This run uses the ASAP7 PDK with modified .lib files. The gates' delay, capacitance and power values were changed, so the results differ from those of the original ASAP7. The other PDK files (.lef, .gds, wire RC) are unchanged.

[src/rtl/alsu_seg_display.sv]
// Converts the ALSU result to BCD (shift-add-3, one step per cycle) and scans
// ones/tens/error digits onto a 4-digit active-low seven-segment display.
module alsu_seg_display #(
    parameter int REFRESH_DIV = 50000
) (
    input  logic        clk,
    input  logic        rst,
    input  logic [5:0]  alsu_out,
    input  logic [15:0] alsu_leds,
    input  logic        err_clr,
    output logic [3:0]  an,
    output logic [6:0]  seg,
    output logic        busy,
    output logic        err_flag
);
    localparam int CW = (REFRESH_DIV > 1) ? $clog2(REFRESH_DIV) : 1;
    localparam logic [CW-1:0] REF_LAST = CW'(REFRESH_DIV - 1);

    typedef enum logic [1:0] {S_IDLE, S_CONV, S_DONE} state_t;

    state_t        r_state;
    logic [5:0]    r_cap;
    logic [5:0]    r_sh;
    logic [7:0]    r_bcd;
    logic [2:0]    r_step;
    logic [3:0]    r_tens;
    logic [3:0]    r_ones;
    logic [CW-1:0] r_ref;
    logic [1:0]    r_sel;

    logic [3:0]    w_tens_adj;
    logic [3:0]    w_ones_adj;
    logic [6:0]    w_seg;

    function automatic logic [6:0] f_enc(input logic [3:0] d);
        case (d)
            4'd0:    f_enc = 7'b1000000;
            4'd1:    f_enc = 7'b1111001;
            4'd2:    f_enc = 7'b0100100;
            4'd3:    f_enc = 7'b0110000;
            4'd4:    f_enc = 7'b0011001;
            4'd5:    f_enc = 7'b0010010;
            4'd6:    f_enc = 7'b0000010;
            4'd7:    f_enc = 7'b1111000;
            4'd8:    f_enc = 7'b0000000;
            4'd9:    f_enc = 7'b0010000;
            default: f_enc = 7'b1111111;
        endcase
    endfunction

    always_comb begin
        w_tens_adj = (r_bcd[7:4] >= 4'd5) ? r_bcd[7:4] + 4'd3 : r_bcd[7:4];
        w_ones_adj = (r_bcd[3:0] >= 4'd5) ? r_bcd[3:0] + 4'd3 : r_bcd[3:0];
    end

    // Display registers are written only from DONE, so an aborted conversion never leaks.
    always_ff @(posedge clk or posedge rst) begin
        if (rst) begin
            r_state <= S_IDLE;
            r_cap   <= '0;
            r_sh    <= '0;
            r_bcd   <= '0;
            r_step  <= '0;
            r_tens  <= '0;
            r_ones  <= '0;
            busy    <= 1'b0;
        end else begin
            case (r_state)
                S_IDLE: begin
                    if (alsu_out != r_cap) begin
                        r_cap   <= alsu_out;
                        r_sh    <= alsu_out;
                        r_bcd   <= '0;
                        r_step  <= '0;
                        busy    <= 1'b1;
                        r_state <= S_CONV;
                    end
                end
                S_CONV: begin
                    {r_bcd, r_sh} <= {w_tens_adj, w_ones_adj, r_sh, 1'b0};
                    r_step        <= r_step + 3'd1;
                    if (r_step == 3'd5)
                        r_state <= S_DONE;
                end
                S_DONE: begin
                    r_tens  <= r_bcd[7:4];
                    r_ones  <= r_bcd[3:0];
                    busy    <= 1'b0;
                    r_state <= S_IDLE;
                end
                default: begin
                    busy    <= 1'b0;
                    r_state <= S_IDLE;
                end
            endcase
        end
    end

    // A new error in the same cycle as a clear keeps the flag set.
    always_ff @(posedge clk or posedge rst) begin
        if (rst)
            err_flag <= 1'b0;
        else if (|alsu_leds)
            err_flag <= 1'b1;
        else if (err_clr)
            err_flag <= 1'b0;
    end

    always_ff @(posedge clk or posedge rst) begin
        if (rst) begin
            r_ref <= '0;
            r_sel <= '0;
        end else if (r_ref == REF_LAST) begin
            r_ref <= '0;
            r_sel <= r_sel + 2'd1;
        end else begin
            r_ref <= r_ref + 1'b1;
        end
    end

    always_comb begin
        case (r_sel)
            2'd0:    w_seg = f_enc(r_ones);
            2'd1:    w_seg = (r_tens == 4'd0) ? 7'b1111111 : f_enc(r_tens);
            2'd2:    w_seg = err_flag ? 7'b0000110 : 7'b1111111;
            default: w_seg = 7'b1111111;
        endcase
    end

    always_ff @(posedge clk or posedge rst) begin
        if (rst) begin
            an  <= 4'b1111;
            seg <= 7'b1111111;
        end else begin
            an  <= ~(4'b0001 << r_sel);
            seg <= w_seg;
        end
    end
endmodule

[config.mk]
export PLATFORM = asap7
export DESIGN_NAME = alsu_seg_display
export DESIGN_NICKNAME = d
export VERILOG_FILES = /design/src/rtl/alsu_seg_display.sv
export SDC_FILE = /design/constraint.sdc
export NUM_CORES = 1
export LEC_CHECK = 0
export ABC_AREA = 1
export BUFFER_PORTS_ARGS = -buffer_cell BUFx2_ASAP7_75t_R
export CAP_MARGIN = 10
export CORE_ASPECT_RATIO = 0.6
export CORE_MARGIN = 0.75
export CORE_UTILIZATION = 60
export CORNER = TC
export DETAILED_ROUTE_END_ITERATION = 8
export PLACE_DENSITY = 0.85
export SKIP_LAST_GASP = 1
export SLEW_MARGIN = 20
export SYNTH_ARGS = -nofsm -noshare
export SYNTH_HDL_FRONTEND = slang
export SYNTH_SLANG_ARGS = --single-unit
export TC_NLDM_LIB_FILES = /design/modified/asap7sc7p5t_AO_RVT_TT_nldm_211120.lib /design/modified/asap7sc7p5t_INVBUF_RVT_TT_nldm_220122.lib /design/modified/asap7sc7p5t_OA_RVT_TT_nldm_211120.lib /design/modified/asap7sc7p5t_SIMPLE_RVT_TT_nldm_211120.lib /design/modified/asap7sc7p5t_SEQ_RVT_TT_nldm_220123.lib
export TNS_END_PERCENT = 100
[constraint.sdc]
# times in ps, capacitances in fF
create_clock -name clk -period 540 [get_ports clk]
set_input_delay 81 -clock clk [delete_from_list [all_inputs] [get_ports clk]]
set_output_delay 81 -clock clk [all_outputs]
set_load 0.5 [all_outputs]
[asap7_excerpts/config.mk]
# From asap7/config.mk (excerpt)
# The design's config.mk overrides what is set with ?=.
export DONT_USE_CELLS          = *x1p*_ASAP7* *xp*_ASAP7*
export DONT_USE_CELLS          += SDF* ICG*
export MIN_ROUTING_LAYER       ?= M2
export MIN_CLK_ROUTING_LAYER   ?= M4
export MAX_ROUTING_LAYER       ?= M7
[asap7_excerpts/tech.lef]
# From asap7/lef/asap7_tech_1x_201209.lef (excerpt)
LAYER M2
  TYPE ROUTING ;
  DIRECTION HORIZONTAL ;
  WIDTH 0.018 ;
  PITCH 0.045 0.036 ;
END M2
LAYER M3
  TYPE ROUTING ;
  DIRECTION VERTICAL ;
  PITCH 0.036 ;
  WIDTH 0.018 ;
END M3
LAYER M4
  TYPE ROUTING ;
  DIRECTION HORIZONTAL ;
  PITCH 0.048 ;
  WIDTH 0.024 ;
END M4
LAYER M5
  TYPE ROUTING ;
  DIRECTION VERTICAL ;
  PITCH 0.048 ;
  WIDTH 0.024 ;
END M5
LAYER M6
  TYPE ROUTING ;
  DIRECTION HORIZONTAL ;
  PITCH 0.064 ;
  WIDTH 0.032 ;
END M6
LAYER M7
  TYPE ROUTING ;
  DIRECTION VERTICAL ;
  PITCH 0.064 ;
  WIDTH 0.032 ;
  TYPE ROUTING ;
  DIRECTION VERTICAL ;
END M7
# From asap7/lef/asap7sc7p5t_28_R_1x_220121a.lef (excerpt)
SITE asap7sc7p5t
  CLASS CORE ;
  SIZE 0.054 BY 0.270 ;
END asap7sc7p5t
[asap7_excerpts/setRC.tcl]
# From asap7/setRC.tcl (excerpt)
# kohm/um and fF/um, for estimates until the routed wires are extracted.
set_layer_rc -layer M2 -resistance 4.62311E-02 -capacitance 1.84542E-01
set_layer_rc -layer M3 -resistance 3.63251E-02 -capacitance 1.53955E-01
set_layer_rc -layer M4 -resistance 2.03083E-02 -capacitance 1.89434E-01
set_layer_rc -layer M5 -resistance 1.93005E-02 -capacitance 1.71593E-01
set_layer_rc -layer M6 -resistance 1.18619E-02 -capacitance 1.76146E-01
set_layer_rc -layer M7 -resistance 1.25311E-02 -capacitance 1.47030E-01
set_wire_rc -signal -resistance 3.23151E-02 -capacitance 1.73323E-01
set_wire_rc -clock -resistance 5.13971E-02 -capacitance 1.44549E-01
[asap7_excerpts/modified/cells.lib]
/* modified .lib (not the original values) */
/* Excerpt of the modified library that the flow read. Cells: for some kinds of gate, the type with
   the most instances after synthesis of run 1. Some cells of the worst setup path after layout of
   run 1 are included. Delay tables are given for some arcs of that path, cut to the rows and
   columns near its slews and loads. Of an arc's conditions, only those that set its delay on the
   path are kept. Further tables are examples, with their first few index points only. All files
   have the units and conditions of the first. Other cells, attributes and tables are omitted. */
/* /design/modified/asap7sc7p5t_AO_RVT_TT_nldm_211120.lib (modified) */
library (asap7sc7p5t_AO_RVT_TT_nldm_211120) {
  delay_model : table_lookup;
  capacitive_load_unit (1,ff);
  leakage_power_unit : "1pW";
  time_unit : "1ps";
  voltage_unit : "1V";
  nom_voltage : 0.7;
  lu_table_template (delay_template_7x7_x1) {
    variable_1 : input_net_transition;
    variable_2 : total_output_net_capacitance;
  }
  cell (AO21x1_ASAP7_75t_R) {
    area : 0.08748;
    leakage_power () {
      value : 76.4398;
    }
    pin (Y) {
      direction : output;
      function : "(A1 * A2) + (B)";
      timing () {
        related_pin : "A1";
        timing_sense : positive_unate;
        timing_type : combinational;
        cell_rise (delay_template_7x7_x1) {
          index_1 ("5, 10, 20");
          index_2 ("0.72, 1.44, 2.88");
          values ( \
            "28.7767, 34.4249, 44.6881", \
            "30.6889, 36.3343, 46.5881", \
            "34.2012, 39.8526, 50.1273" \
          );
        }
      }
    }
    pin (A1) {
      direction : input;
      capacitance : 0.494862;
      rise_capacitance : 0.494862;
      fall_capacitance : 0.487256;
    }
    pin (A2) {
      direction : input;
      capacitance : 0.507318;
      rise_capacitance : 0.507318;
      fall_capacitance : 0.506953;
    }
    pin (B) {
      direction : input;
      capacitance : 0.507956;
      rise_capacitance : 0.502414;
      fall_capacitance : 0.507956;
    }
  }
}
/* /design/modified/asap7sc7p5t_INVBUF_RVT_TT_nldm_220122.lib (modified) */
library (asap7sc7p5t_INVBUF_RVT_TT_nldm_211120) {
  lu_table_template (delay_template_7x7_x1) {
    variable_1 : input_net_transition;
    variable_2 : total_output_net_capacitance;
  }
  cell (BUFx2_ASAP7_75t_R) {
    area : 0.0729;
    leakage_power () {
      value : 109.141;
    }
    pin (Y) {
      direction : output;
      function : "A";
      timing () {
        related_pin : "A";
        timing_sense : positive_unate;
        timing_type : combinational;
        cell_rise (delay_template_7x7_x1) {
          index_1 ("5, 10");
          index_2 ("1.44, 2.88, 5.76");
          values ( \
            "25.1945, 30.1272, 39.016", \
            "27.8392, 32.6683, 41.7199" \
          );
        }
      }
    }
    pin (A) {
      direction : input;
      capacitance : 0.475508;
      rise_capacitance : 0.475508;
      fall_capacitance : 0.475465;
    }
  }
  cell (INVx1_ASAP7_75t_R) {
    area : 0.04374;
    leakage_power () {
      value : 56.7863;
    }
    pin (Y) {
      direction : output;
      function : "!A";
    }
    pin (A) {
      direction : input;
      capacitance : 0.42775;
      rise_capacitance : 0.42775;
      fall_capacitance : 0.427556;
    }
  }
  cell (INVx6_ASAP7_75t_R) {
    area : 0.11664;
    pin (Y) {
      direction : output;
      function : "!A";
      timing () {
        related_pin : "A";
        timing_sense : negative_unate;
        timing_type : combinational;
        cell_rise (delay_template_7x7_x1) {
          index_1 ("40, 80");
          index_2 ("5.76, 11.52, 23.04");
          values ( \
            "33.0619, 45.0885, 62.9637", \
            "44.5657, 61.0776, 85.8221" \
          );
        }
      }
    }
    pin (A) {
      direction : input;
      capacitance : 2.40288;
      rise_capacitance : 2.40288;
      fall_capacitance : 2.40218;
    }
  }
}
/* /design/modified/asap7sc7p5t_OA_RVT_TT_nldm_211120.lib (modified) */
library (asap7sc7p5t_OA_RVT_TT_nldm_211120) {
  lu_table_template (delay_template_7x7_x1) {
    variable_1 : input_net_transition;
    variable_2 : total_output_net_capacitance;
  }
  power_lut_template (power_template_7x7_x1) {
    variable_1 : input_transition_time;
    variable_2 : total_output_net_capacitance;
  }
  cell (OAI21x1_ASAP7_75t_R) {
    area : 0.11664;
    leakage_power () {
      value : 119.072;
    }
    pin (Y) {
      direction : output;
      function : "(!A1 * !A2) + (!B)";
      timing () {
        related_pin : "B";
        timing_sense : negative_unate;
        timing_type : combinational;
        when : "(!A1 * A2)";
        cell_fall (delay_template_7x7_x1) {
          index_1 ("20, 40, 80, 160");
          index_2 ("2.88, 5.76, 11.52, 23.04");
          values ( \
            "24.2163, 34.457, 55.1059, 95.7065", \
            "31.3281, 42.9806, 63.4724, 103.977", \
            "41.228, 56.4801, 80.135, 121.095", \
            "53.8896, 74.4735, 106.504, 154.979" \
          );
        }
      }
      internal_power () {
        related_pin : "B";
        when : "(!A1 * A2)";
        rise_power (power_template_7x7_x1) {
          index_1 ("5, 10, 20");
          index_2 ("0.72, 1.44");
          values ( \
            "0.20401, 0.206201", \
            "0.198067, 0.202036", \
            "0.195485, 0.196645" \
          );
        }
      }
    }
    pin (A1) {
      direction : input;
      capacitance : 0.8343;
      rise_capacitance : 0.8343;
      fall_capacitance : 0.822788;
    }
    pin (A2) {
      direction : input;
      capacitance : 0.714373;
      rise_capacitance : 0.714373;
      fall_capacitance : 0.714317;
    }
    pin (B) {
      direction : input;
      capacitance : 0.938018;
      rise_capacitance : 0.936413;
      fall_capacitance : 0.938018;
    }
  }
}
/* /design/modified/asap7sc7p5t_SIMPLE_RVT_TT_nldm_211120.lib (modified) */
library (asap7sc7p5t_SIMPLE_RVT_TT_nldm_211120) {
  lu_table_template (delay_template_7x7_x1) {
    variable_1 : input_net_transition;
    variable_2 : total_output_net_capacitance;
  }
  power_lut_template (power_template_7x7_x1) {
    variable_1 : input_transition_time;
    variable_2 : total_output_net_capacitance;
  }
  cell (AND2x2_ASAP7_75t_R) {
    area : 0.08748;
    pin (Y) {
      direction : output;
      function : "(A * B)";
      timing () {
        related_pin : "B";
        timing_sense : positive_unate;
        timing_type : combinational;
        cell_fall (delay_template_7x7_x1) {
          index_1 ("40, 80, 160, 320");
          index_2 ("1.44, 2.88");
          values ( \
            "45.6322, 50.3663", \
            "59.0988, 64.1422", \
            "78.0028, 83.6415", \
            "104.361, 110.857" \
          );
        }
      }
    }
    pin (A) {
      direction : input;
      capacitance : 0.367328;
      rise_capacitance : 0.367328;
      fall_capacitance : 0.357278;
    }
    pin (B) {
      direction : input;
      capacitance : 0.400005;
      rise_capacitance : 0.399779;
      fall_capacitance : 0.400005;
    }
  }
  cell (AND3x1_ASAP7_75t_R) {
    area : 0.08748;
    leakage_power () {
      value : 93.7068;
    }
    pin (Y) {
      direction : output;
      function : "(A * B * C)";
    }
    pin (A) {
      direction : input;
      capacitance : 0.448214;
      rise_capacitance : 0.447718;
      fall_capacitance : 0.448214;
    }
    pin (B) {
      direction : input;
      capacitance : 0.420291;
      rise_capacitance : 0.420291;
      fall_capacitance : 0.411237;
    }
    pin (C) {
      direction : input;
      capacitance : 0.41974;
      rise_capacitance : 0.41974;
      fall_capacitance : 0.409851;
    }
  }
  cell (NAND2x1_ASAP7_75t_R) {
    area : 0.08748;
    leakage_power () {
      value : 84.849;
    }
    pin (Y) {
      direction : output;
      function : "(!A) + (!B)";
      timing () {
        related_pin : "A";
        timing_sense : negative_unate;
        timing_type : combinational;
        cell_rise (delay_template_7x7_x1) {
          index_1 ("5, 10, 20");
          index_2 ("0.72, 1.44");
          values ( \
            "14.7355, 18.9446", \
            "17.1713, 21.5187", \
            "22.366, 26.6314" \
          );
        }
      }
      internal_power () {
        related_pin : "B";
        rise_power (power_template_7x7_x1) {
          index_1 ("5, 10");
          index_2 ("0.72, 1.44, 2.88");
          values ( \
            "0.106642, 0.110884, 0.11432", \
            "0.102447, 0.105771, 0.109615" \
          );
        }
      }
    }
    pin (A) {
      direction : input;
      capacitance : 1.02979;
      rise_capacitance : 1.02979;
      fall_capacitance : 0.99213;
    }
    pin (B) {
      direction : input;
      capacitance : 1.02994;
      rise_capacitance : 1.0284;
      fall_capacitance : 1.02994;
    }
  }
  cell (NOR2x1_ASAP7_75t_R) {
    area : 0.08748;
    leakage_power () {
      value : 93.5516;
    }
    pin (Y) {
      direction : output;
      function : "(!A * !B)";
    }
    pin (A) {
      direction : input;
      capacitance : 0.700952;
      rise_capacitance : 0.67462;
      fall_capacitance : 0.700952;
    }
    pin (B) {
      direction : input;
      capacitance : 0.712026;
      rise_capacitance : 0.712026;
      fall_capacitance : 0.710297;
    }
  }
  cell (NOR2x2_ASAP7_75t_R) {
    area : 0.1458;
    pin (Y) {
      direction : output;
      function : "(!A * !B)";
      timing () {
        related_pin : "B";
        timing_sense : negative_unate;
        timing_type : combinational;
        cell_fall (delay_template_7x7_x1) {
          index_1 ("40, 80, 160");
          index_2 ("2.88, 5.76");
          values ( \
            "27.0459, 36.0896", \
            "35.8177, 48.3388", \
            "48.021, 65.0666" \
          );
        }
      }
    }
    pin (A) {
      direction : input;
      capacitance : 1.35155;
      rise_capacitance : 1.30385;
      fall_capacitance : 1.35155;
    }
    pin (B) {
      direction : input;
      capacitance : 1.43558;
      rise_capacitance : 1.43558;
      fall_capacitance : 1.43046;
    }
  }
  cell (OR4x1_ASAP7_75t_R) {
    area : 0.10206;
    leakage_power () {
      value : 54.1844;
    }
    pin (Y) {
      direction : output;
      function : "(A) + (B) + (C) + (D)";
      timing () {
        related_pin : "A";
        timing_sense : positive_unate;
        timing_type : combinational;
        cell_rise (delay_template_7x7_x1) {
          index_1 ("5, 10");
          index_2 ("0.72, 1.44");
          values ( \
            "27.128, 33.29", \
            "30.5347, 36.6676" \
          );
        }
      }
    }
    pin (A) {
      direction : input;
      capacitance : 0.566366;
      rise_capacitance : 0.566366;
      fall_capacitance : 0.562873;
    }
    pin (B) {
      direction : input;
      capacitance : 0.524262;
      rise_capacitance : 0.51402;
      fall_capacitance : 0.524262;
    }
    pin (C) {
      direction : input;
      capacitance : 0.520388;
      rise_capacitance : 0.510178;
      fall_capacitance : 0.520388;
    }
    pin (D) {
      direction : input;
      capacitance : 0.53887;
      rise_capacitance : 0.527052;
      fall_capacitance : 0.53887;
    }
  }
  cell (TIEHIx1_ASAP7_75t_R) {
    area : 0.04374;
    leakage_power () {
      value : 0.622551;
    }
    pin (H) {
      direction : output;
      function : "1";
    }
  }
  cell (XOR2x2_ASAP7_75t_R) {
    area : 0.16038;
    leakage_power () {
      value : 253.653;
    }
    pin (Y) {
      direction : output;
      function : "(A * !B) + (!A * B)";
      timing () {
        related_pin : "A";
        timing_sense : positive_unate;
        timing_type : combinational;
        when : "!B";
        cell_rise (delay_template_7x7_x1) {
          index_1 ("5, 10, 20");
          index_2 ("1.44, 2.88, 5.76");
          values ( \
            "31.1324, 36.4123, 45.4612", \
            "32.7627, 38.039, 47.0878", \
            "35.7857, 41.0374, 50.0546" \
          );
        }
      }
    }
    pin (A) {
      direction : input;
      capacitance : 0.699836;
      rise_capacitance : 0.637752;
      fall_capacitance : 0.699836;
    }
    pin (B) {
      direction : input;
      capacitance : 0.738744;
      rise_capacitance : 0.738744;
      fall_capacitance : 0.732896;
    }
  }
}
/* /design/modified/asap7sc7p5t_SEQ_RVT_TT_nldm_220123.lib (modified) */
library (asap7sc7p5t_SEQ_RVT_TT_nldm_220123) {
  lu_table_template (delay_template_7x7) {
    variable_1 : input_net_transition;
    variable_2 : total_output_net_capacitance;
  }
  power_lut_template (passive_power_template_7x1) {
    variable_1 : input_transition_time;
  }
  cell (DFFASRHQNx1_ASAP7_75t_R) {
    area : 0.37908;
    leakage_power () {
      value : 245.272;
    }
    pin (QN) {
      direction : output;
      function : "IQN";
      timing () {
        related_pin : "CLK";
        timing_sense : non_unate;
        timing_type : rising_edge;
        cell_fall (delay_template_7x7) {
          index_1 ("20, 40, 80");
          index_2 ("2.88, 5.76");
          values ( \
            "78.0907, 92.5967", \
            "84.2118, 98.7222", \
            "93.0903, 107.605" \
          );
        }
      }
    }
    pin (CLK) {
      direction : input;
      capacitance : 0.384206;
      rise_capacitance : 0.384206;
      fall_capacitance : 0.38271;
      internal_power () {
        when : "(!D * !RESETN * !SETN * !QN)";
        rise_power (passive_power_template_7x1) {
          index_1 ("5, 10, 20");
          values ( \
            "0.226962, 0.224492, 0.220344" \
          );
        }
      }
    }
    pin (D) {
      direction : input;
      capacitance : 0.466194;
      rise_capacitance : 0.466194;
      fall_capacitance : 0.463767;
    }
    pin (RESETN) {
      direction : input;
      capacitance : 0.614026;
      rise_capacitance : 0.614026;
      fall_capacitance : 0.611979;
    }
    pin (SETN) {
      direction : input;
      capacitance : 0.895944;
      rise_capacitance : 0.894109;
      fall_capacitance : 0.895944;
    }
    ff (IQN,IQNN) {
      clear : "!SETN";
      clocked_on : "CLK";
      next_state : "!D";
      preset : "!RESETN";
    }
  }
}
# results with the modified .lib
-- The excerpt's cells in the synthesized netlist of run 1
- instances and area (cell ; number ; total area (um^2)):
    INVx1 ; 74 ; 3.237
    DFFASRHQNx1 ; 64 ; 24.261
    NAND2x1 ; 47 ; 4.112
    OAI21x1 ; 40 ; 4.666
    NOR2x1 ; 40 ; 3.499
    AO21x1 ; 14 ; 1.225
    XOR2x2 ; 12 ; 1.925
    AND3x1 ; 10 ; 0.875
    BUFx2 ; 10 ; 0.729
    NOR2x2 ; 6 ; 0.875
    AND2x2 ; 5 ; 0.437
    INVx6 ; 2 ; 0.233
    OR4x1 ; 2 ; 0.204
    TIEHIx1 ; 1 ; 0.044
    types not in the excerpt (20) ; 80 ; 10.016
    total ; 407 ; 56.337

-- Worst setup path after layout of run 1, arc by arc
Extracted parasitics: loads include the wires, and delays are computed at the effective capacitance, not at the whole load.
- path kind: register to register
- clock arrival at the launching flip-flop: 92.7 ps
- arcs (cell ; arc ; transitions ; wire delay to the input (ps) ; input transition (ps) ; fanout ; output load (fF) ; cell delay (ps) ; arrival at the output (ps)):
    DFFASRHQNx1 ; CLK to QN ; rise to fall ; 0.0 ; 27.3 ; 4 ; 5.41 ; 92.9 ; 185.6
    INVx6 ; A to Y ; fall to rise ; 0.3 ; 60.6 ; 10 ; 10.74 ; 50.8 ; 236.7
    NOR2x2 ; B to Y ; rise to fall ; 1.5 ; 63.4 ; 4 ; 5.08 ; 40.5 ; 278.7
    INVx6 ; A to Y ; fall to rise ; 0.3 ; 45.7 ; 18 ; 14.41 ; 51.0 ; 330.0
    OAI21x1 ; B to Y ; rise to fall ; 2.8 ; 65.7 ; 12 ; 10.63 ; 69.8 ; 402.6
    AND2x2 ; B to Y ; fall to fall ; 1.9 ; 102.2 ; 1 ; 0.49 ; 60.9 ; 465.4
- arrival: 465.4 ps
- data required time: 630.6 ps
- setup slack: 165.2 ps

# results with the modified .lib
==> results of run 1 <==
synth_stat cells, drive strengths merged (8+ instances only):
cell type / count / area [um^2]
INV: 85 / 4.02
DFFASRHQN: 64 / 24.3
NAND2: 52 / 4.84
NOR2: 46 / 4.37
OAI21: 40 / 4.67
OA21: 17 / 1.74
BUF: 16 / 1.55
AO21: 14 / 1.22
XOR2: 13 / 2.10
AND3: 10 / 0.875
AOI21: 8 / 0.933
state kept, by name (all words and copies together) (netlist names):
register,count
r_ones,4
seg,7
r_tens,4
r_step,3
an,4
busy,1
r_cap,6
r_sh,6
r_bcd,8
r_ref,16
r_state,2
r_sel,2
err_flag,1
critical path, delay by kind of cell, from the launching register on:
kind,cells,cell delay [ps]
compound gates,1,70
buf+inv,2,102
flops,1,93
simple gates,2,101
power breakdown:
| part | switching, W | total (W) | internal, W | leakage, nW |
|---|---|---|---|---|
| clock | 0.0000427 | 0.0000659 | 0.0000232 | 1.45 |
| sequential | 0.0000397 | 0.000196 | 0.000157 | 9.12 |
| combinational | 0.000155 | 0.000246 | 0.0000912 | 27.1 |
how the worst max path moves through the flow:
stage,endpoint,start,cells after the start
after global placement,r_state[0],alsu_out[5],7
after detailed placement,r_state[0],alsu_out[5],7
after CTS,r_state[0],r_state[1],5
final,r_state[0],r_state[1],5
after global routing,r_state[0],r_state[1],5
after floorplan,an[0],rst,1
cell type report:
class,instances,area [um^2],share of cell area
clock buffers,10,1.09,0.0172
clock inverters,6,0.379,0.00597
inverters,85,4.05,0.0638
multi-input cells,241,26.5,0.417
flip-flops and latches,64,24.3,0.382
well taps,54,1.57,0.0248
tie cells,64,2.80,0.0441
repair buffers,39,2.87,0.0452
per-stage QoR:
| stage | instance area (um^2) | power (W) |
|---|---|---|
| final | 63.5 | 0.000509 |
| after global routing | 63.5 | 0.000536 |
| after CTS | 63.5 | 0.000511 |
| after detailed placement | 62.0 | 0.000446 |
| after global placement | 62.0 | 0.000439 |
| after floorplan | 59.1 | 0.000422 |
routing by layer:
metal	up-vias	wire length [um]	share of wire	GRT usage
M1	1378	-	-	-
M2	1886	345	0.41	0.213
M3	190	382	0.46	0.162
M4	26	87	0.10	0.0387
M5	4	21	0.025	0.0259
M6	0	0	0	0
M7	-	0	0	0
cells by family after synthesis:
group           Yosys count  synth area share
compound gates           88             0.175
xor+xnor                 19            0.0556
buf+inv                 101            0.0989
flops                    64             0.431
other cells               1          0.000776
simple gates            134             0.239
==> tab_implementation.tex, run 1 <==
\begin{tabular}{lr}
\hline
Metric & Value \\
\hline
\multicolumn{2}{l}{\textbf{Placed design}} \\
Total placed cells including tap cells & $\sim$550 \\
Placer congestion estimate & between 0.5 and 0.6 \\
Buffers on Ports & 37 \\
Post-Place Worst Slack & 164 ps \\
Post-detailed-placement half-perimeter wirelength & approximately 670 um \\
\multicolumn{2}{l}{\textbf{Hold path}} \\
Endpoint of the worst hold path & r\_cap[4] \\
Worst hold path stage count & 3 \\
Hold Path Class & in2reg \\
Hold path start & alsu\_out[4] \\
\multicolumn{2}{l}{\textbf{STA}} \\
Worst-Margin Slew & about 220 ps \\
Total negative slack for setup checks & 0 ps \\
Unrepaired setup endpoints after global routing & false \\
Worst Setup Slack, final & roughly 170 ps \\
Worst setup skew after layout & around 5.7 ps \\
Number of slew-limit violations in the final report & 0 \\
Final clock period utilization by the worst path & 0.694 \\
Worst Hold Slack & approximately 30 ps \\
Fmax achieved & 2.67 GHz \\
Minimum clock period after layout & about 370 ps \\
Max-Slew Margin vs Limit & 0.309 \\
Final setup violation count & 0 \\
Hold Vio Cnt, Final & 0 \\
\multicolumn{2}{l}{\textbf{CTS}} \\
Clock Tree Buf Depth & 2 \\
H-tree depth & 3 \\
TritonCTS clock tree & built \\
Clk pin slew, worst setup/hold paths & $\sim$28 ps \\
Hold Buf Count CTS & 0 \\
Total clock buffers created by CTS & 9 \\
TritonCTS sink count & 64 \\
PostCTS Resize Cnt & 0 \\
Clock latency of the later-clocked register in the worst-skew pair & 94 ps \\
Total setup buffers inserted after CTS & 0 \\
Clock root buffer master & BUFx4\_ASAP7\_75t\_R \\
\multicolumn{2}{l}{\textbf{Synthesis}} \\
Number of synthesis warnings & 1 \\
Synth Register Bits & 64 \\
Post-synth design cell area & 56.3 um\^{}2 \\
Synthesized netlist cell count & approximately 410 \\
Synthesized area per cell & about 0.14 um\^{}2 \\
Dominant register cell in the synthesized netlist & DFFASRHQNx1\_ASAP7\_75t\_R \\
Synth cell types & 34 \\
Seq/Total Area, Yosys & 0.431 \\
Async S/R FF share, synth & 1.00 \\
\multicolumn{2}{l}{\textbf{Route}} \\
Final antenna-violating net count & 0 \\
Via-per-instance ratio & 6.19 \\
First-iteration detailed-routing DRC count & approximately 70 \\
Overall routed net length & about 840 um \\
Total iterations of the first detailed-routing run & 4 \\
Vias post-DR & around 3500 \\
Routed WL per cell & around 1.5 um \\
Number of DRC violations after detailed routing & 0 \\
\multicolumn{2}{l}{\textbf{Cells and area}} \\
Ant. Diodes & 0 \\
Fill cell count & 462 \\
Post-route insts no fill & $\sim$560 \\
Commonest non-fill, non-tap cell in the layout & INVx1\_ASAP7\_75t\_R \\
Synthesis-to-layout area growth & 12.7\% \\
Leading cell types in the layout, fill and taps excluded & INVx1\_ASAP7\_75t\_R (75), DFFASRHQNx1\_ASAP7\_75t\_R (64), TIEHIx1\_ASAP7\_75t\_R (64) \\
Utilization of the core after routing & 0.698 \\
Layout cell share with drive strength beyond 1 & 0.224 \\
Number of nets in the layout & approximately 530 \\
\multicolumn{2}{l}{\textbf{Worst setup path}} \\
Reg-to-reg slack, setup & 165 ps \\
Worst path slowest cell & DFFASRHQNx1\_ASAP7\_75t\_R \\
Largest stage delay on the critical path & 93 ps \\
Kind of critical path & reg2reg \\
Critical path peak fanout & 18 \\
Data required, critical path & 631 ps \\
FF-to-FF Start & r\_state[1] \\
Crit Reg-Reg Endpoint & r\_state[0] \\
Crit-path most repeated cell & INVx6\_ASAP7\_75t\_R \\
Crit path cell chain & INVx6 -> NOR2x2 -> INVx6 -> OAI21x1 -> AND2x2 \\
Worst Reg2Reg Path Length in Cells & 5 \\
Arrival @ worst endpoint & between 400 and 500 ps \\
Kind of start point of the critical path & flop \\
Kind of end point of the critical path & flop \\
\multicolumn{2}{l}{\textbf{Power and ir drop}} \\
Static leakage & roughly 38 nW \\
Total power divided by cell area & between 8000 and 9000 nW/um\^{}2 \\
Worst IR Drop VDD & $\sim$2.0 mV \\
\multicolumn{2}{l}{\textbf{Global routing}} \\
Global-route wire length before repair & approximately 1.4 mm \\
Number of global-route vias before repair & about 3200 \\
Congestion Overflow GR & 0 \\
Pin count of the biggest net entering global routing & 40 \\
Overall track demand over capacity in global routing & 0.0889 \\
\multicolumn{2}{l}{\textbf{Die}} \\
X dimension of the die & around 14 um \\
Die footprint & about 130 um\^{}2 \\
Row count & 27 \\
Floorplan Core Area & 90.9 um\^{}2 \\
Height of the die & about 9.0 um \\
Number of primary I/O pins & 38 \\
Starting Density & 0.620 \\
\multicolumn{2}{l}{\textbf{Status}} \\
Outcome & completed \\
\multicolumn{2}{l}{\textbf{Flow run}} \\
Number of max-cap violations & 0 \\
\hline
\end{tabular}
Note: power is estimated with default switching activity, not from simulation.
==> inputs of run 2 (changes only) <==
CORE_UTILIZATION = 54   (was 60)
PLACE_DENSITY = 0.81   (was 0.85)
clock period = 320 ps   (was 540 ps; I/O delays follow)
# results with the modified .lib
==> tab_implementation.tex, run 2 (synthesized netlist as in run 1, its figures left out) <==
\begin{tabular}{lr}
\hline
Metric & Value \\
\hline
\multicolumn{2}{l}{\textbf{Worst setup path}} \\
Kind of critical path & reg2reg \\
Critical path peak fanout & 5 \\
Kind of end point of the critical path & flop \\
Reg-to-reg slack, setup & 12 ps \\
Largest stage delay on the critical path & 70 ps \\
Arrival @ worst endpoint & about 380 ps \\
Worst path slowest cell & DFFASRHQNx1\_ASAP7\_75t\_R \\
Worst Reg2Reg Path Length in Cells & 6 \\
Data required, critical path & 391 ps \\
Crit path cell chain & NOR2x1 -> NAND2x2 -> INVx3 -> NAND2x2 -> NOR2x1 -> XOR2x2 \\
FF-to-FF Start & r\_ref[3] \\
Crit Reg-Reg Endpoint & r\_sel[0] \\
Kind of start point of the critical path & flop \\
\multicolumn{2}{l}{\textbf{Global routing}} \\
Pin count of the biggest net entering global routing & 19 \\
Overall track demand over capacity in global routing & 0.0863 \\
Congestion Overflow GR & 0 \\
Global-route wire length before repair & 1.51 mm \\
Number of global-route vias before repair & roughly 3400 \\
\multicolumn{2}{l}{\textbf{Route}} \\
Routed WL per cell & between 1 and 1.5 um \\
Total iterations of the first detailed-routing run & 4 \\
Number of DRC violations after detailed routing & 0 \\
Overall routed net length & between 800 and 900 um \\
Final antenna-violating net count & 0 \\
First-iteration detailed-routing DRC count & 85 \\
Via-per-instance ratio & 6.18 \\
M4 wire length & between 80 and 90 um \\
Amount of wire on M3 after detailed routing & 409 um \\
M2 WL & 352 um \\
Vias post-DR & roughly 3600 \\
\multicolumn{2}{l}{\textbf{Die}} \\
Die footprint & between 100 and 150 um\^{}2 \\
X dimension of the die & 14.7 um \\
Number of primary I/O pins & 38 \\
Row count & 29 \\
Starting Density & 0.546 \\
Height of the die & approximately 9.4 um \\
Floorplan Core Area & 103 um\^{}2 \\
\multicolumn{2}{l}{\textbf{STA}} \\
Worst-Margin Slew & around 100 ps \\
Fmax achieved & 3.24 GHz \\
Unrepaired setup endpoints after global routing & true \\
Final setup violation count & 0 \\
Worst setup skew after layout & roughly 4.7 ps \\
Hold Vio Cnt, Final & 0 \\
Minimum clock period after layout & around 300 ps \\
Final clock period utilization by the worst path & 0.964 \\
Worst Hold Slack & $\sim$4.1 ps \\
Max-Slew Margin vs Limit & 0.673 \\
Number of slew-limit violations in the final report & 0 \\
\multicolumn{2}{l}{\textbf{Status}} \\
Outcome & completed \\
\multicolumn{2}{l}{\textbf{Cells and area}} \\
Ant. Diodes & 0 \\
Max FFs per register & 16 \\
Synthesis-to-layout area growth & 16.8\% \\
Commonest non-fill, non-tap cell in the layout & INVx1\_ASAP7\_75t\_R \\
Registers with the most flip-flops & r\_ref: 16 flops, r\_bcd: 8 flops, seg: 7 flops \\
Fill cell count & 546 \\
Leading cell types in the layout, fill and taps excluded & INVx1\_ASAP7\_75t\_R (72), DFFASRHQNx1\_ASAP7\_75t\_R (64), TIEHIx1\_ASAP7\_75t\_R (64) \\
Storage element area & between 20 and 25 um\^{}2 \\
Final design instance area without fill & 65.8 um\^{}2 \\
Most flop-heavy register & r\_ref \\
Number of nets in the layout & between 500 and 600 \\
Post-route insts no fill & about 590 \\
Multi-input gate area & 26.5 um\^{}2 \\
Layout cell share with drive strength beyond 1 & 0.262 \\
\multicolumn{2}{l}{\textbf{Hold path}} \\
Hold Path Class & in2reg \\
Endpoint of the worst hold path & r\_cap[1] \\
Hold path start & alsu\_out[1] \\
Worst hold path stage count & 3 \\
\multicolumn{2}{l}{\textbf{CTS}} \\
Clock Tree Buf Depth & 2 \\
TritonCTS clock tree & built \\
Clock root buffer master & BUFx4\_ASAP7\_75t\_R \\
Clock latency of the later-clocked register in the worst-skew pair & about 91 ps \\
TritonCTS sink count & 64 \\
H-tree depth & 3 \\
Clk pin slew, worst setup/hold paths & between 20 and 30 ps \\
Total clock buffers created by CTS & 9 \\
\multicolumn{2}{l}{\textbf{Power and ir drop}} \\
Worst IR Drop VDD & 3.55 mV \\
Total power divided by cell area & roughly 13000 nW/um\^{}2 \\
Static leakage & 41.0 nW \\
\multicolumn{2}{l}{\textbf{Placed design}} \\
Placer congestion estimate & roughly 0.57 \\
Buffers on Ports & 37 \\
Total placed cells including tap cells & between 500 and 600 \\
Post-detailed-placement half-perimeter wirelength & between 700 and 800 um \\
Post-DP Area & 63.8 um\^{}2 \\
\multicolumn{2}{l}{\textbf{Flow run}} \\
Number of max-cap violations & 0 \\
\hline
\end{tabular}
==> run 2: cell count changes in the layout (fill, tap and decap cells not counted), sizes merged <==
cell	delta
BUF	+24
INV	-3
==> run 2: worst max-delay path, delay by kind of cell (launching register included) <==
kind / cells / cell delay (ps)
flops: 1 / 70
xor+xnor: 1 / 54
buf+inv: 1 / 36
simple gates: 4 / 128
==> run 2: layout make-up <==
type / count / area share
clock buffer: 11 / 0.0193
clock inverter: 2 / 0.00177
inverter: 85 / 0.0620
multi-input combinational: 241 / 0.403
sequential: 64 / 0.369
tap: 58 / 0.0257
tie: 64 / 0.0425
timing repair buffer: 62 / 0.0760
timing repair inverter: 1 / 0.00133
==> run 2: worst max-delay path by stage <==
stage,cells after the start,start,endpoint,slack (ps)
after floorplan,6,r_state[1],r_bcd[2],1
after global placement,6,r_ref[0],r_sel[0],7
after detailed placement,6,r_ref[0],r_sel[0],-3
after CTS,6,r_ref[3],r_sel[0],6
after global routing,6,r_ref[3],r_sel[0],0.3
final,6,r_ref[3],r_sel[0],12
==> run 2: metal layers <==
layer | GRT usage | part of all wire | vias to the layer above
M5 | 0.0218 | 0.024 | 0
M4 | 0.0327 | 0.10 | 28
M7 | 0 | 0 | -
M1 | - | - | 1422
M6 | 0 | 0 | 0
M2 | 0.208 | 0.40 | 1979
M3 | 0.162 | 0.47 | 206
==> run 2: timing repair <==
| action | CTS | global route |
|---|---|---|
| pin swaps | 1 | 2 |
| setup endpoints to repair | 1 | 5 |
| endpoints found under the hold margin | 18 | 0 |
| hold buffers | 4 | 0 |
| gates resized for setup | 0 | 3 |
| gates cloned | 0 | 1 |
| setup buffers | 2 | 0 |
==> run 2: power breakdown <==
part / internal [W] / switching, W
Combinational: 0.000167 / 0.000281
Clock: 0.0000406 / 0.0000659
Sequential: 0.000264 / 0.0000569
Total: 0.000472 / 0.000404
==> run 2: metrics by stage <==
stage | worst slack [ps] | power (W) | util | setup TNS (ps)
finish | 11.6 | 0.000876 | 0.638 | 0
floorplan | 1.06 | 0.000712 | - | 0
global route | 0.285 | 0.000926 | 0.638 | 0
detailed placement | -3.30 | 0.000769 | 0.618 | -3.30
CTS | 5.66 | 0.000875 | 0.636 | 0
global placement | 6.84 | 0.000758 | 0.618 | 0
==> inputs of run 3 (changes only) <==
CORE_MARGIN = not set   (was 0.75)
# results with the modified .lib
==> tab_implementation.tex, run 3 (synthesized netlist as in run 1, its figures left out) <==
\begin{tabular}{lr}
\hline
Metric & Value \\
\hline
\multicolumn{2}{l}{\textbf{Status}} \\
Outcome & completed \\
\multicolumn{2}{l}{\textbf{Worst setup path}} \\
Crit Reg-Reg Endpoint & r\_step[0] \\
FF-to-FF Start & r\_state[1] \\
Worst setup path endpoint & r\_step[0] \\
Critical path's top delay family & buffers and inverters \\
Kind of critical path & reg2reg \\
Worst path slowest cell & DFFASRHQNx1\_ASAP7\_75t\_R \\
Worst Reg2Reg Path Length in Cells & 6 \\
Arrival @ worst endpoint & between 300 and 400 ps \\
Startpoint of the most critical setup path & r\_state[1] \\
Crit path cell chain & INVx6 -> NOR2x2 -> INVx6 -> OAI21x1 -> BUFx6f -> OAI21x1 \\
Reg-to-reg slack, setup & between 10 and 15 ps \\
Data required, critical path & between 300 and 400 ps \\
Instance count on the critical path & 6 \\
Worst Path Buf+Inv & 3 \\
Kind of start point of the critical path & flop \\
Largest stage delay on the critical path & between 80 and 90 ps \\
Critical path peak fanout & 10 \\
Kind of end point of the critical path & flop \\
\multicolumn{2}{l}{\textbf{CTS}} \\
TritonCTS clock tree & built \\
Clock Tree Buf Depth & 2 \\
Clock latency of the later-clocked register in the worst-skew pair & around 94 ps \\
Clock root buffer master & BUFx4\_ASAP7\_75t\_R \\
Clk pin slew, worst setup/hold paths & about 32 ps \\
H-tree depth & 3 \\
Total clock buffers created by CTS & 9 \\
TritonCTS sink count & 64 \\
\multicolumn{2}{l}{\textbf{Global routing}} \\
Pin count of the biggest net entering global routing & 39 \\
M2 Use GR & 0.185 \\
Congestion Overflow GR & 0 \\
Number of global-route vias before repair & between 3000 and 4000 \\
Global-route wire length before repair & about 1.5 mm \\
M3 usage in global routing & 0.148 \\
M4 track utilization from global routing & 0.0327 \\
Global route hottest layer & M2 \\
Overall track demand over capacity in global routing & 0.0786 \\
\multicolumn{2}{l}{\textbf{STA}} \\
Hold Vio Cnt, Final & 0 \\
Worst setup skew after layout & $\sim$6.8 ps \\
Unrepaired setup endpoints after global routing & false \\
Final clock period utilization by the worst path & 0.953 \\
Worst-Margin Slew & $\sim$100 ps \\
Minimum clock period after layout & approximately 300 ps \\
Fmax achieved & 3.28 GHz \\
Max-Slew Margin vs Limit & 0.688 \\
Final setup violation count & 0 \\
Number of slew-limit violations in the final report & 0 \\
\multicolumn{2}{l}{\textbf{Route}} \\
First-iteration detailed-routing DRC count & 69 \\
M4 wire length & around 100 um \\
M2 WL & $\sim$350 um \\
Final antenna-violating net count & 0 \\
Via-per-instance ratio & roughly 6 \\
Amount of wire on M3 after detailed routing & approximately 430 um \\
Total iterations of the first detailed-routing run & 3 \\
Number of DRC violations after detailed routing & 0 \\
Routed WL per cell & roughly 1.5 um \\
Overall routed net length & between 800 and 900 um \\
Vias post-DR & 3687 \\
\multicolumn{2}{l}{\textbf{Die}} \\
X dimension of the die & $\sim$15 um \\
Floorplan Core Area & 103 um\^{}2 \\
Starting Density & 0.548 \\
Die footprint & approximately 150 um\^{}2 \\
Height of the die & just under 10 um \\
Row count & 29 \\
Number of primary I/O pins & 38 \\
\multicolumn{2}{l}{\textbf{Cells and area}} \\
Storage element area & between 20 and 25 um\^{}2 \\
Post-route insts no fill & between 500 and 600 \\
Most flop-heavy register & r\_ref \\
Synthesis-to-layout area growth & 18.9\% \\
Ant. Diodes & 0 \\
Max FFs per register & 16 \\
Number of nets in the layout & 560 \\
Utilization of the core after routing & 0.652 \\
Multi-input gate area & roughly 26 um\^{}2 \\
Layout cell share with drive strength beyond 1 & 0.276 \\
Commonest non-fill, non-tap cell in the layout & INVx1\_ASAP7\_75t\_R \\
Fill cell count & a little over 500 \\
Leading cell types in the layout, fill and taps excluded & INVx1\_ASAP7\_75t\_R (71), DFFASRHQNx1\_ASAP7\_75t\_R (64), TIEHIx1\_ASAP7\_75t\_R (64) \\
Registers with the most flip-flops & r\_ref: 16 flops, r\_bcd: 8 flops, seg: 7 flops \\
\multicolumn{2}{l}{\textbf{Placed design}} \\
Total placed cells including tap cells & approximately 570 \\
Post-detailed-placement half-perimeter wirelength & roughly 690 um \\
Placer congestion estimate & 0.558 \\
Buffers on Ports & 37 \\
\multicolumn{2}{l}{\textbf{Flow run}} \\
Number of max-cap violations & 0 \\
\multicolumn{2}{l}{\textbf{Hold path}} \\
Hold Path Class & in2reg \\
Worst hold path stage count & 3 \\
\multicolumn{2}{l}{\textbf{Power and ir drop}} \\
Static leakage & approximately 42 nW \\
Total power divided by cell area & between 10000 and 15000 nW/um\^{}2 \\
Worst IR Drop VDD & 4.12 mV \\
\hline
\end{tabular}
## run 3: cell count changes in the layout (fill, tap and decap cells not counted), sizes merged
cell | previous run | this run
INV | 88 | 91
BUF | 73 | 79
CKINVDC | 0 | 1
## run 3: repair_timing
item | 4_1_cts | 5_1_grt
pin swaps | 0 | 7
resized for setup | 0 | 5
setup endpoints to repair | 1 | 19
hold endpoints to repair | 16 | 0
setup buffers | 1 | 7
hold buffers | 7 | 0
cloned | 0 | 1
## run 3: cell type report
type	count	area share
repair inverters	1	0.00131
clock buffers	10	0.0163
inverters	85	0.0612
well taps	58	0.0253
tie cells	64	0.0418
multi-input cells	241	0.395
flip-flops and latches	64	0.362
clock inverters	6	0.0120
repair buffers	69	0.0849
## run 3: tightest hold or removal path, cell delays in order
cell and delay (ps):
BUFx2_ASAP7_75t_R 25, INVx1_ASAP7_75t_R 30, OAI22x1_ASAP7_75t_R 18
## run 3: worst min path at each step
| stage | startpoint | end | slack (ps) |
|---|---|---|---|
| 4_1_cts | alsu_out[0] | r_sh[0] | 5 |
| 5_1_grt | alsu_out[0] | r_sh[0] | 3 |
| 2_1_floorplan | r_ref[0] | r_ref[0] | 55 |
| 3_5_place_dp | r_ref[0] | r_ref[0] | 58 |
| 3_3_place_gp | r_ref[0] | r_ref[0] | 56 |
| 6_report | alsu_out[0] | r_sh[0] | 8 |
## run 3: power breakdown
part	switching (W)	internal [W]
sequential	0.0000575	0.000264
clock	0.0000830	0.0000440
combinational	0.000286	0.000176
## run 3: metrics by stage
step | hold slack, ps | power, W | setup TNS (ps) | setup slack, ps | area, um^2
3_5_place_dp | 57.7 | 0.000769 | -0.608 | -0.608 | 63.7
5_1_grt | 2.98 | 0.000955 | 0 | 1.72 | 67.0
6_report | 7.74 | 0.000910 | 0 | 14.9 | 67.0
4_1_cts | 4.67 | 0.000893 | 0 | 1.94 | 66.2
2_1_floorplan | 54.9 | 0.000712 | 0 | 1.06 | 59.2
3_3_place_gp | 56.4 | 0.000755 | 0 | 6.61 | 63.7
## run 3: layer usage
metal  share of wire  vias up
M1                 -     1440
M2              0.39     2023
M3              0.48      196
M4              0.11       28
M5             0.022        0
M6                 0        0
M7                 0        -
